File: src/rtl/alu_ctrl.sv
// Sequencer for an external combinational 4-bit ALU: accepts one request at a time,
// drives the ALU, captures its result into an accumulator and response channel.
// Optional ALU_CTRL_FLAGS_EN adds zero and signed-overflow response flags.
module alu_ctrl (
  input  logic       clk,
  input  logic       rst,
  input  logic       req_valid,
  output logic       req_ready,
  input  logic [2:0] req_op,
  input  logic [3:0] req_a,
  input  logic [3:0] req_b,
  input  logic       req_acc,
  output logic [3:0] alu_a,
  output logic [3:0] alu_b,
  output logic [2:0] alu_s,
  output logic       alu_cin,
  input  logic [3:0] alu_f,
  input  logic       alu_cout,
  output logic       rsp_valid,
  input  logic       rsp_ready,
  output logic [3:0] rsp_f,
  output logic       rsp_cout,
  output logic       rsp_err,
  output logic [3:0] acc
`ifdef ALU_CTRL_FLAGS_EN
  ,
  output logic       rsp_zero,
  output logic       rsp_ovf
`endif
);

  localparam logic [2:0] OpAdd     = 3'b001;
  localparam logic [2:0] OpSub     = 3'b010;
  localparam logic [2:0] OpIllegal = 3'b111;

  typedef enum logic [1:0] {StIdle, StExec, StResp} state_e;

  state_e state;
  logic   illegal;

  assign req_ready = (state == StIdle);
  assign illegal   = (alu_s == OpIllegal);

`ifdef ALU_CTRL_FLAGS_EN
  logic ovf_next;

  // Signed overflow of the add/subtract the ALU is performing right now.
  always_comb begin
    ovf_next = 1'b0;
    if (alu_s == OpAdd) begin
      ovf_next = (alu_a[3] == alu_b[3]) && (alu_f[3] != alu_a[3]);
    end else if (alu_s == OpSub) begin
      ovf_next = (alu_a[3] != alu_b[3]) && (alu_f[3] != alu_a[3]);
    end
  end
`endif

  always_ff @(posedge clk) begin
    if (rst) begin
      state     <= StIdle;
      acc       <= 4'b0000;
      alu_a     <= 4'b0000;
      alu_b     <= 4'b0000;
      alu_s     <= 3'b000;
      alu_cin   <= 1'b0;
      rsp_valid <= 1'b0;
      rsp_f     <= 4'b0000;
      rsp_cout  <= 1'b0;
      rsp_err   <= 1'b0;
`ifdef ALU_CTRL_FLAGS_EN
      rsp_zero  <= 1'b0;
      rsp_ovf   <= 1'b0;
`endif
    end else begin
      case (state)
        StIdle: begin
          if (req_valid) begin
            alu_a   <= req_acc ? acc : req_a;
            alu_b   <= req_b;
            alu_s   <= req_op;
            alu_cin <= (req_op == OpSub);
            state   <= StExec;
          end
        end
        StExec: begin
          rsp_valid <= 1'b1;
          state     <= StResp;
          if (illegal) begin
            rsp_f    <= 4'b0000;
            rsp_cout <= 1'b0;
            rsp_err  <= 1'b1;
`ifdef ALU_CTRL_FLAGS_EN
            rsp_zero <= 1'b1;
            rsp_ovf  <= 1'b0;
`endif
          end else begin
            rsp_f    <= alu_f;
            rsp_cout <= alu_cout;
            rsp_err  <= 1'b0;
            acc      <= alu_f;
`ifdef ALU_CTRL_FLAGS_EN
            rsp_zero <= (alu_f == 4'b0000);
            rsp_ovf  <= ovf_next;
`endif
          end
        end
        StResp: begin
          // Response fields stay frozen until the consumer takes them.
          if (rsp_ready) begin
            rsp_valid <= 1'b0;
            state     <= StIdle;
          end
        end
        default: state <= StIdle;
      endcase
    end
  end

endmodule

File: config.mk
export PLATFORM = ihp-sg13g2
export DESIGN_NAME = alu_ctrl
export DESIGN_NICKNAME = d
export VERILOG_FILES = /design/src/rtl/alu_ctrl.sv
export SDC_FILE = /design/constraint.sdc
export NUM_CORES = 1
export LEC_CHECK = 0
export CAP_MARGIN = 20
export CORE_AREA = 20 20 83 86
export DETAILED_ROUTE_END_ITERATION = 10
export DIE_AREA = 0 0 103 106
export DONT_BUFFER_PORTS = 1
export PLACE_DENSITY = 0.74
export SLEW_MARGIN = 30
export SYNTH_ARGS = -nofsm -noshare
export SYNTH_HDL_FRONTEND = slang
export SYNTH_SLANG_ARGS = --single-unit
File: constraint.sdc
create_clock -name clk -period 1.29 [get_ports clk]
set_clock_uncertainty 0.15 [all_clocks]
set_input_delay 0.0645 -clock clk [delete_from_list [all_inputs] [get_ports clk]]
set_output_delay 0.0645 -clock clk [all_outputs]
set_load 0.01 [all_outputs]
# After elaboration in Yosys (flattened, before gate mapping)
# Cells that the tools add are included.
# W data, S select, Z words.
# totals
register_bits,25
input_bits,21
output_inout_bits,24
wordCells,32
# op_classes
n_eq_ne,6
muxes,9
bitwise_logic,1
reduce_logical,6
# ops
cell,count
$mux W4,2
$reduce_and A2 Y1,4
$pmux W2 S3,1
$mux W2,2
$ne A2 B2 Y1 const B,2
$eq A3 B2 Y1 const B,1
$eq A3 B3 Y1 const B,1
$mux W1,3
$eq A2 B1 Y1 const B,1
$eq A2 B2 Y1 const B,1
$logic_not A2 Y1,1
$pmux W1 S2,1
$reduce_bool A2 Y1,1
$not A1 Y1,1

# Logic depth before layout (Yosys ltp)
# Gate-level depths: netlist (run 1).
# logic_depth
word_depth,3
depth_mapped,6
depth_no_buf,4

# Worst setup path before layout (run 1)
# OpenSTA, ideal clock, no wires.
# synth_timing
kind,flip-flop to flip-flop
startpoint,register state[1]
endpoint,register alu_a[1]
setup_ns,0.121
arrival_ns,0.633
required_ns,1.019
setup_slack_ns,0.386
path_stages_with_launch,6
path_buffers,2
period_less_slack_ns,0.904
path_cell_list,dfrbpq_1 > or2_1 > buf_4 > buf_8 > nor3_1 > nor3_2
# synth_via
elab_chain_len,2
# synth_rtl
element,line,source
"start, declared",38,state_e state;
"start signal, assigned",60,state <= StIdle;
"start signal, assigned",82,state <= StExec;
"start signal, assigned",87,state <= StResp;
$logic_not A2 Y1,75,case (state)
$reduce_and A2 Y1 (no line),--,
"end signal, assigned",78,alu_a <= req_acc ? acc : req_a;
"end, declared",13,"output logic [3:0] alu_a,"
# Every way passes these cells.
# A chain may end at the register's enable or synchronous reset.

# Worst setup path in the final report (run 1)
# layout_timing
startpoint,register state[1]
endpoint,register state[1]
# layout_via
elab_chain_len,3
word_cells_on_any_way,7
cone_classes,4 x eq/ne; 1 x mux; 2 x reduce/logical
# layout_rtl
element,line
$eq A2 B2 Y1 or $logic_not A2 Y1 (tied branches),75
$ne A2 B2 Y1 (no line),--
$reduce_and A2 Y1 (no line),--
# Parallel ways exist; a longest one is shown, timed or not.

==> results of run 1 <==
-- through the flow --
stage          total power [mW]  cell area (um^2)  util (%)
6_report                   1.53              2740      72.5
5_1_grt                    1.58              2740      72.5
4_1_cts                    1.54              2690      71.4
3_5_place_dp               1.25              2240      59.4
3_3_place_gp               1.24              2240      59.4
2_1_floorplan              1.25              2340         -
-- registers in the layout, summed over array words and instances (netlist names), 2 cells and up --
name,cells
alu_a,4
alu_s,3
state,2
acc,4
alu_b,4
rsp_f,4
-- worst paths after layout --
path / slack (ns) / end / cells after the start / start
setup / recovery: 0.05 / state[1] / 4 / state[1]
hold / removal: 0.19 / alu_a[0] / 2 / alu_a[0]
setup reg to reg: 0.05 / state[1] / 4 / state[1]
hold reg to reg: 0.19 / alu_a[0] / 2 / alu_a[0]
-- worst reg2reg max path, stage delays in order (launching register included) --
cell and delay, ns:
dfrbpq_1 0.23, nand2b_2 0.18, o21ai_1 0.06, nor2b_1 0.11
dlygate4sd3_1 0.39
-- layout by cell type, fill, tap and decap left out, drive strengths merged, types with 5 or more instances in the layout --
master       synthesis  routed
dfrbpq              25      25
tiehi                1      25
dlygate4sd3          0      24
a21oi               14      14
buf                  7      14
inv                  7      10
nor3                10      10
a21o                 9       9
o21ai                9       9
nand3                8       8
nor4                 5       5
-- final cells by class --
cell class              instances  area, um^2  share of cell area [%]
clock inverters                 3        16.3                   0.596
multi-input cells              72         760                    27.8
repair buffers                 33         459                    16.8
tie cells                      25         181                    6.63
clock buffers                   5        45.4                    1.66
flip-flops and latches         25        1220                    44.7
inverters                       7        50.8                    1.86
-- logic make-up after synthesis --
group           after synthesis
compound gates               32
buf+inv                      14
flops                        25
mux                           4
other cells                   1
simple gates                 36
-- metal layers --
metal	wire [um]	global-route usage [%]	part of all wire [%]
Metal2	2430	15.3	55
Metal3	1880	8.33	43
Metal4	89	0	2.0
Metal5	0	0	0
-- report_power, final --
part / internal (mW) / switching [mW] / total (mW)
logic: 0.0845 / 0.0760 / 0.160
clock network: 0.0850 / 0.160 / 0.245
registers: 1.09 / 0.0338 / 1.13
-- timing repair --
action / in CTS / in global routing
resized for setup: 0 / 2
endpoints found under the setup margin: 0 / 3
hold buffers: 24 / 0
hold endpoints to repair: 25 / 0
==> run metrics, run 1 <==
outcome completed; gr ovfl total 0; largest net degree at the start of global routing 23; Synth Instances 112; core area 0.00377 mm^2; Syn Std Cell Area 0.00217 mm^2; DRC errors left 0; critical path data arrival time 1.18 ns; Pleak 83.7 nW; Synth area leaders dfrbpq_1 (56%), a21o_1 (5.3%), a21oi_1 (5.0%); area share of the largest cell type after synthesis 56.4%; input/output buffers 0; Tcrit/Tclk final 95.9%; top cells by count, synth dfrbpq_1 (25), a21oi_1 (12), a21o_1 (9), o21ai_1 (9); detailed-router iteration count before antenna repair 4; worst-path maximum fanout 6; PD cells 560 mW/mm^2; predominant post-synthesis flop cell dfrbpq_1; die area 0.0109 mm^2; first-pass GRT wire length 6.61 mm; area grow syn2layout 26.2%; # setup viols final 0; Filler Cell Count 166; fraction of layout cells with a size suffix above 1 7.06%; compound-gate portion of the synthesized area 15.4%; Setup WS post-layout 0.0524 ns; CP startpoint kind flop; VDD IR max 0.00414 V; dpl hpwl 3.21 mm; final slew viol count 0; simple-gate portion of the synthesized area 16.1%; Critical-path top delay cell dlygate4sd3_1; CP Capture Type flop; Cells after DPL 133; Worst-Margin Slew 0.213 ns; CP top delay family buffers and inverters; CTS Buffer Depth 2; syn avg cell area 19.4 um^2; setup bufs post-CTS 0; Clock H-tree levels 2; distinct cell type count after synthesis 25; Num CTS Buffers 5; overall die height 106 um; DRT antenna net count 0; Tapcells 0; Global Route Usage Sum 5.64%; post-synthesis sequential area ratio 56.4%; DRT iter0 DRCs 38; layout net count 190; unrepaired setup endpoints after global routing false; initial antenna violation count 0; CTS tree built; vias in the first global route 921; Inserted Diodes 0; Worst-path clk slew 0.07 ns; Setup Crit Path Kind flop to flop; main combinational cell family by area after synthesis simple AND/OR/NAND/NOR gates; CTS Root Cell buf_2; most common cell in the netlist dfrbpq_1; Top Ports 45; final hold vios 0; max-fanout violation count 0; final hold slack 0.188 ns; fmax 808 MHz; WL/cell 25.9 um; xor/xnor cell area share of the yosys netlist 0%; Worst Path Buf+Inv 1; Syn. warnings 1; min-delay worst type flop to flop; std cell rows 16; max cap viols 0; fin cells 170; sequence of cells on the critical path nand2b_2 > o21ai_1 > nor2b_1 > dlygate4sd3_1; clk sink count 25; post-synthesis mux area share 3.34%; pre-CTS WS 0.178 ns; die span in x 103 um; min Tclk post-route 1.24 ns; Critical Path RT 1.23 ns; Avg Vias per Cell 5.77; FF+latch count, synth 25; Post-Route WL 4.40 mm; setup tns final 0 ns; vias after detailed routing 981; Max-slew headroom 91.5%; CP max stage delay 0.39 ns; initial core utilization 57.5%; clock latency on the worst-skew pair 0.20 ns; leading area contributor after synthesis dfrbpq_1; gpl congestion 0.529
Power figures use the tool's default switching activity.
==> inputs of run 2 (changes only) <==
ABC_AREA = 1   (was not set)
PLACE_DENSITY = 0.73   (was 0.74)
==> run metrics, run 2 <==
outcome completed (unchanged); die span in x 103 um (unchanged); vias after detailed routing 936 (was 981); commonest cells after routing, fill and taps aside dlygate4sd3_1 (26), dfrbpq_1 (25), tiehi (25), nand2_1 (21), nor2_1 (15) (was dfrbpq_1 (25), tiehi (25), dlygate4sd3_1 (24), a21oi_1 (12)); CTS Root Cell buf_2 (unchanged); Tapcells 0 (unchanged); first-pass GRT wire length 6.61 mm (unchanged); CP Capture Type flop (unchanged); DRT antenna net count 0 (unchanged); Pleak 79.4 nW (was 83.7 nW); WL/cell 23.9 um (was 25.9 um); # setup viols final 0 (unchanged); min-delay worst type primary input to flop (was flop to flop); total power 1.53 mW (about the same); fraction of layout cells with a size suffix above 1 13.7% (was 7.06%); predominant post-synthesis flop cell dfrbpq_1 (unchanged); pre-CTS WS 0.197 ns (was 0.178 ns); Hold Crit Depth 2 (unchanged); post-layout instance area 0.00277 mm^2 (was 0.00274 mm^2); std cell rows 16 (unchanged); max cap viols 0 (unchanged); CTS tree built (unchanged); CP max stage delay 0.38 ns (was 0.39 ns); Setup Crit Path Kind flop to flop (unchanged); PD cells 553 mW/mm^2 (was 560 mW/mm^2); reg2reg end state[1] (unchanged); overall die height 106 um (unchanged); detailed-router iteration count before antenna repair 4 (unchanged); Inserted Diodes 0 (unchanged); CTS Buffer Depth 2 (unchanged); final hold vios 0 (unchanged); post-CTS resize count 0 (unchanged); dpl cell area 0.00224 mm^2 (about the same); core area 0.00377 mm^2 (unchanged); Avg Vias per Cell 5.11 (was 5.77); top cells by count, synth dfrbpq_1 (25), nand2_1 (21), nor2_1 (15), nand3_1 (11) (was dfrbpq_1 (25), a21oi_1 (12), a21o_1 (9), o21ai_1 (9)); clk sink count 25 (unchanged); setup tns final 0 ns (unchanged); r2r worst-path depth 5 (was 4); Post-Route WL 4.38 mm (was 4.40 mm); Worst-path clk slew 0.07 ns (about the same); Worst-Margin Slew 0.275 ns (was 0.213 ns); Top Ports 45 (unchanged); Global Route Usage Sum 5.76% (was 5.64%); most common cell after layout, fill and taps aside dlygate4sd3_1; most common cell in the netlist dfrbpq_1 (unchanged); Hold EP state[1] (was alu_a[0]); critical path data arrival time 1.16 ns (was 1.18 ns); Tcrit/Tclk final 94.2% (was 95.9%); dpl hpwl 3.20 mm (was 3.21 mm); final slew viol count 0 (unchanged); max-fanout violation count 0 (unchanged); gr ovfl total 0 (unchanged); Filler Cell Count 173 (was 166); FF+latch count, synth 25 (unchanged); Critical-path top delay cell dlygate4sd3_1 (unchanged); DRT iter0 DRCs 42 (was 38); FF-to-FF setup slack 0.08 ns (was 0.05 ns); area share of the largest cell type after synthesis 58.3% (was 56.4%); Syn. warnings 1 (unchanged); Setup WS post-layout 0.0755 ns (was 0.0524 ns); Critical Path RT 1.24 ns (was 1.23 ns); post-synthesis sequential area ratio 58.3% (was 56.4%); DRC errors left 0 (unchanged); CP startpoint kind flop (unchanged); layout net count 203 (was 190); VDD IR max 0.00861 V (was 0.00414 V); worst-path maximum fanout 7 (was 6); distinct cell type count after synthesis 21 (was 25); die area 0.0109 mm^2 (unchanged); worst reg2reg path startpoint state[0] (was state[1]); most frequent CP cell inv_2; Max-slew headroom 89.0% (was 91.5%); Syn Std Cell Area 0.00210 mm^2 (was 0.00217 mm^2); initial core utilization 55.7% (was 57.5%); area grow syn2layout 31.7% (was 26.2%); input/output buffers 0 (unchanged); syn avg cell area 17.4 um^2 (was 19.4 um^2); largest net degree at the start of global routing 14 (was 23); fin util 73.3% (was 72.5%); gpl congestion 0.514 (was 0.529); initial antenna violation count 0 (unchanged); Synth Instances 121 (was 112); worst hold start rst (was alu_a[0]); Synth area leaders dfrbpq_1 (58%), nand2_1 (7.3%), nor3_2 (5.4%) (was dfrbpq_1 (56%), a21o_1 (5.3%), a21oi_1 (5.0%)); clock latency on the worst-skew pair 0.22 ns (was 0.20 ns); sequence of cells on the critical path inv_2 > nor2_2 > inv_2 > a21oi_1 > dlygate4sd3_1 (was nand2b_2 > o21ai_1 > nor2b_1 > dlygate4sd3_1); fmax 823 MHz (was 808 MHz); unrepaired setup endpoints after global routing false (unchanged); Num CTS Buffers 5 (unchanged); Clock H-tree levels 2 (unchanged); min Tclk post-route 1.21 ns (was 1.24 ns); leading area contributor after synthesis dfrbpq_1 (unchanged); vias in the first global route 960 (was 921)
==> run 2: area by class of cell <==
class                   count  area, um^2  share of cell area [%]
clock buffers               5        45.4                    1.64
clock inverters             3        16.3                   0.590
inverters                  10        59.9                    2.16
multi-input cells          81         755                    27.3
flip-flops and latches     25        1220                    44.3
tie cells                  25         181                    6.56
repair buffers             34         484                    17.5
==> run 2: logic make-up after synthesis <==
family,Yosys count,synth area share [%]
buffers and inverters,14,5.44
other,1,0.345
DFF,25,58.3
AOI/OAI and AO/OA,13,6.13
and+or+nand+nor,68,29.8
==> run 2: through the flow <==
| step | instances | hold WS, ns |
|---|---|---|
| 3_5_place_dp | 144 | -0.0220 |
| 2_1_floorplan | 145 | -0.0292 |
| 6_report | 183 | 0.128 |
| 4_1_cts | 178 | 0.111 |
| 3_3_place_gp | 144 | -0.0224 |
| 5_1_grt | 183 | 0.107 |
==> run 2: worst max path at each step <==
stage,start,end,slack [ns],depth (start not counted)
floorplan,state[1],alu_a[1],0.41,6
global placement,state[1],alu_a[3],0.26,6
detailed placement,state[1],alu_a[3],0.20,6
CTS,state[0],state[1],0.03,5
global route,state[0],state[1],0.008,5
finish,state[0],state[1],0.08,5
==> run 2: worst max-delay path: cells and delay by family (launching register included) <==
family / cells / cell delay, ns
and+or+nand+nor: 1 / 0.11
AOI/OAI and AO/OA: 1 / 0.10
buffers and inverters: 3 / 0.53
DFF: 1 / 0.22
==> run 2: power breakdown <==
part	switching, mW	total [mW]	internal, mW
Clock	0.169	0.254	0.0850
Combinational	0.0746	0.150	0.0751
Sequential	0.0329	1.13	1.09
Total	0.276	1.53	1.25
==> run 2: repair_timing <==
item	4_1_cts	5_1_grt
hold buffers	26	0
endpoints found under the setup margin	0	1
endpoints found under the hold margin	24	0
setup buffers	0	3
==> run 2: routing by layer <==
metal   wire (um)  share of wire (%)  global-route usage [%]
Metal2       2540                 58                    16.0
Metal3       1740                 40                    7.97
Metal4        103                2.4                   0.322
Metal5          0                  0                       0
==> inputs of run 3 (changes only) <==
CORE_AREA = 24 24 87 90   (was 20 20 83 86)
DIE_AREA = 0 0 111 114   (was 0 0 103 106)
==> run metrics, run 3 (synthesized netlist as in run 2, its figures left out) <==
outcome completed (unchanged); worst-path maximum fanout 8 (was 7); fin cells 188 (was 183); # setup viols final 0 (unchanged); dpl hpwl 3.35 mm (was 3.20 mm); Num CTS Buffers 5 (unchanged); CP startpoint kind primary input (was flop); setup tns final 0 ns (unchanged); CTS tree built (unchanged); first-pass GRT wire length 6.86 mm (was 6.61 mm); PD cells 546 mW/mm^2 (was 553 mW/mm^2); Pleak 76.9 nW (was 79.4 nW); Metal4 Wirelength 109 um (was 103 um); Critical-path top delay cell dlygate4sd3_1 (unchanged); Post-Route WL 4.59 mm (was 4.38 mm); max cap viols 0 (unchanged); commonest cells after routing, fill and taps aside dlygate4sd3_1 (26), tiehi (25), dfrbpq_1 (24), nand2_1 (21), nor2_1 (14) (was dlygate4sd3_1 (26), dfrbpq_1 (25), tiehi (25), nand2_1 (21), nor2_1 (15)); initial antenna violation count 0 (unchanged); Clock H-tree levels 2 (unchanged); post-layout instance area 0.00281 mm^2 (was 0.00277 mm^2); share of total power in the clock network 16.2% (was 16.6%); Cells after DPL 145 (was 144); Tapcells 0 (unchanged); gpl congestion 0.551 (was 0.514); Setup Crit Path Kind primary input to flop (was flop to flop); clock latency on the worst-skew pair 0.20 ns (was 0.22 ns); final slew viol count 0 (unchanged); CTS Buffer Depth 2 (unchanged); r2r worst-path depth 5 (unchanged); std cell rows 16 (unchanged); GRT busiest layer Metal2 (unchanged); fin util 74.0% (was 73.3%); Hold EP state[1] (unchanged); wire length on Metal3 1.99 mm (was 1.74 mm); CP Capture Type flop (unchanged); internal power 1.26 mW (was 1.25 mW); CP top delay family buffers and inverters (unchanged); unrepaired setup endpoints after global routing false (unchanged); Worst Path Buf+Inv 2 (was 3); WL/cell 24.4 um (was 23.9 um); sequence of cells on the critical path dlygate4sd3_1 > nand2_1 > o21ai_1 > dlygate4sd3_1 > nand2_1 > a21oi_1 (was inv_2 > nor2_2 > inv_2 > a21oi_1 > dlygate4sd3_1); DRT iter0 DRCs 57 (was 42); DRC errors left 0 (unchanged); min Tclk post-route 1.24 ns (was 1.21 ns); worst reg2reg path startpoint state[1] (was state[0]); dpl cell area 0.00225 mm^2 (was 0.00224 mm^2); clk sink count 25 (unchanged); Worst-Margin Slew 0.253 ns (was 0.275 ns); fraction of layout cells with a size suffix above 1 13.8% (was 13.7%); sw frac 17.9% (was 18.1%); largest net degree at the start of global routing 14 (unchanged); Top Ports 45 (unchanged); die area 0.0127 mm^2 (was 0.0109 mm^2); sequential group share of total power 73.5% (was 73.6%); layout net count 208 (was 203); Metal2 wire length 2.49 mm (was 2.54 mm); Max-slew headroom 89.9% (was 89.0%); VDD IR max 0.00549 V (was 0.00861 V); min-delay worst type primary input to flop (unchanged); Comb pwr share 10.3% (was 9.8%); initial core utilization 55.2% (was 55.7%); Tcrit/Tclk final 96.1% (was 94.2%); Worst-path clk slew 0.08 ns (was 0.07 ns); final hold slack 0.133 ns (was 0.128 ns); vias after detailed routing 989 (was 936); CP max stage delay 0.44 ns (was 0.38 ns); Avg Vias per Cell 5.26 (was 5.11); overall die height 114 um (was 106 um); max-fanout violation count 0 (unchanged); core area 0.00380 mm^2 (was 0.00377 mm^2); vias in the first global route 1013 (was 960); fmax 806 MHz (was 823 MHz); final hold vios 0 (unchanged); Hold Crit Depth 2 (unchanged); Inserted Diodes 0 (unchanged); global-route track usage on Metal2 12.8% (was 16.0%); input/output buffers 0 (unchanged); CTS Root Cell buf_2 (unchanged); detailed-router iteration count before antenna repair 6 (was 4); GR Metal3 Demand/Resource 8.10% (was 7.97%); DRT antenna net count 0 (unchanged); FF-to-FF setup slack 0.08 ns (about the same); die span in x 111 um (was 103 um); reg2reg end alu_s[1] (was state[1]); gr ovfl total 0 (unchanged); critical path data arrival time 1.16 ns (about the same); worst hold start rst (unchanged); most common cell after layout, fill and taps aside dlygate4sd3_1 (unchanged); Critical Path RT 1.21 ns (was 1.24 ns); P_sw 0.275 mW (was 0.276 mW); Global Route Usage Sum 5.08% (was 5.76%); global-route Metal4 utilization 0% (was 0.322%); area grow syn2layout 33.9% (was 31.7%)
run 3: cell types whose count changed in the layout (fill, tap and decap cells not counted), sizes merged:
cell | before | now
buf | 13 | 17
dlygate4sd2 | 0 | 1
run 3: worst max path at each step:
stage / cells past startpoint / to / startpoint / slack, ns
2_1_floorplan: 6 / alu_a[1] / state[1] / 0.41
3_3_place_gp: 6 / alu_s[0] / state[1] / 0.20
3_5_place_dp: 6 / alu_s[0] / state[1] / 0.13
4_1_cts: 5 / state[1] / state[0] / 0.03
5_1_grt: 6 / alu_a[0] / req_acc / 0.02
6_report: 6 / alu_a[0] / req_acc / 0.05
run 3: final cells by class:
cell class | instances | area (um^2)
timing repair buffer | 39 | 526
multi-input combinational | 81 | 758
fill | 176 | 989
clock inverter | 3 | 16.3
clock buffer | 5 | 45.4
inverter | 10 | 59.9
sequential | 25 | 1230
tie | 25 | 181
run 3: power groups by stage:
stage	Sequential [mW]	Combinational, mW	Clock (mW)
5_1_grt	1.13	0.174	0.291
2_1_floorplan	1.14	0.0825	0
3_3_place_gp	1.15	0.0845	0
6_report	1.13	0.157	0.249
3_5_place_dp	1.15	0.0877	0
4_1_cts	1.13	0.145	0.256
run 3: worst reg2reg max path, stage by stage, from the launching register on:
cell	delay, ns
dfrbpq_2	0.22
nor2_2	0.11
nand2_2	0.13
nor2_2	0.06
dlygate4sd3_1	0.38
nor3_2	0.04
run 3: per-stage QoR:
step	total power [mW]	setup slack (ns)
after global placement	1.24	0.197
after global routing	1.60	0.0179
after floorplan	1.22	0.409
after detailed placement	1.24	0.131
after CTS	1.53	0.0301
final	1.54	0.0499
run 3: timing repair:
action                                  4_1_cts  5_1_grt
hold buffers                                 26        1
endpoints found under the setup margin        0        3
setup buffers                                 0        6
resized for setup                             0        3
hold endpoints to repair                     25        1
run 3: routing by layer:
metal	vias up	share of wire [%]
Metal1	525	-
Metal4	2	2.4
Metal3	21	43
Metal2	441	54
Metal5	-	0.13
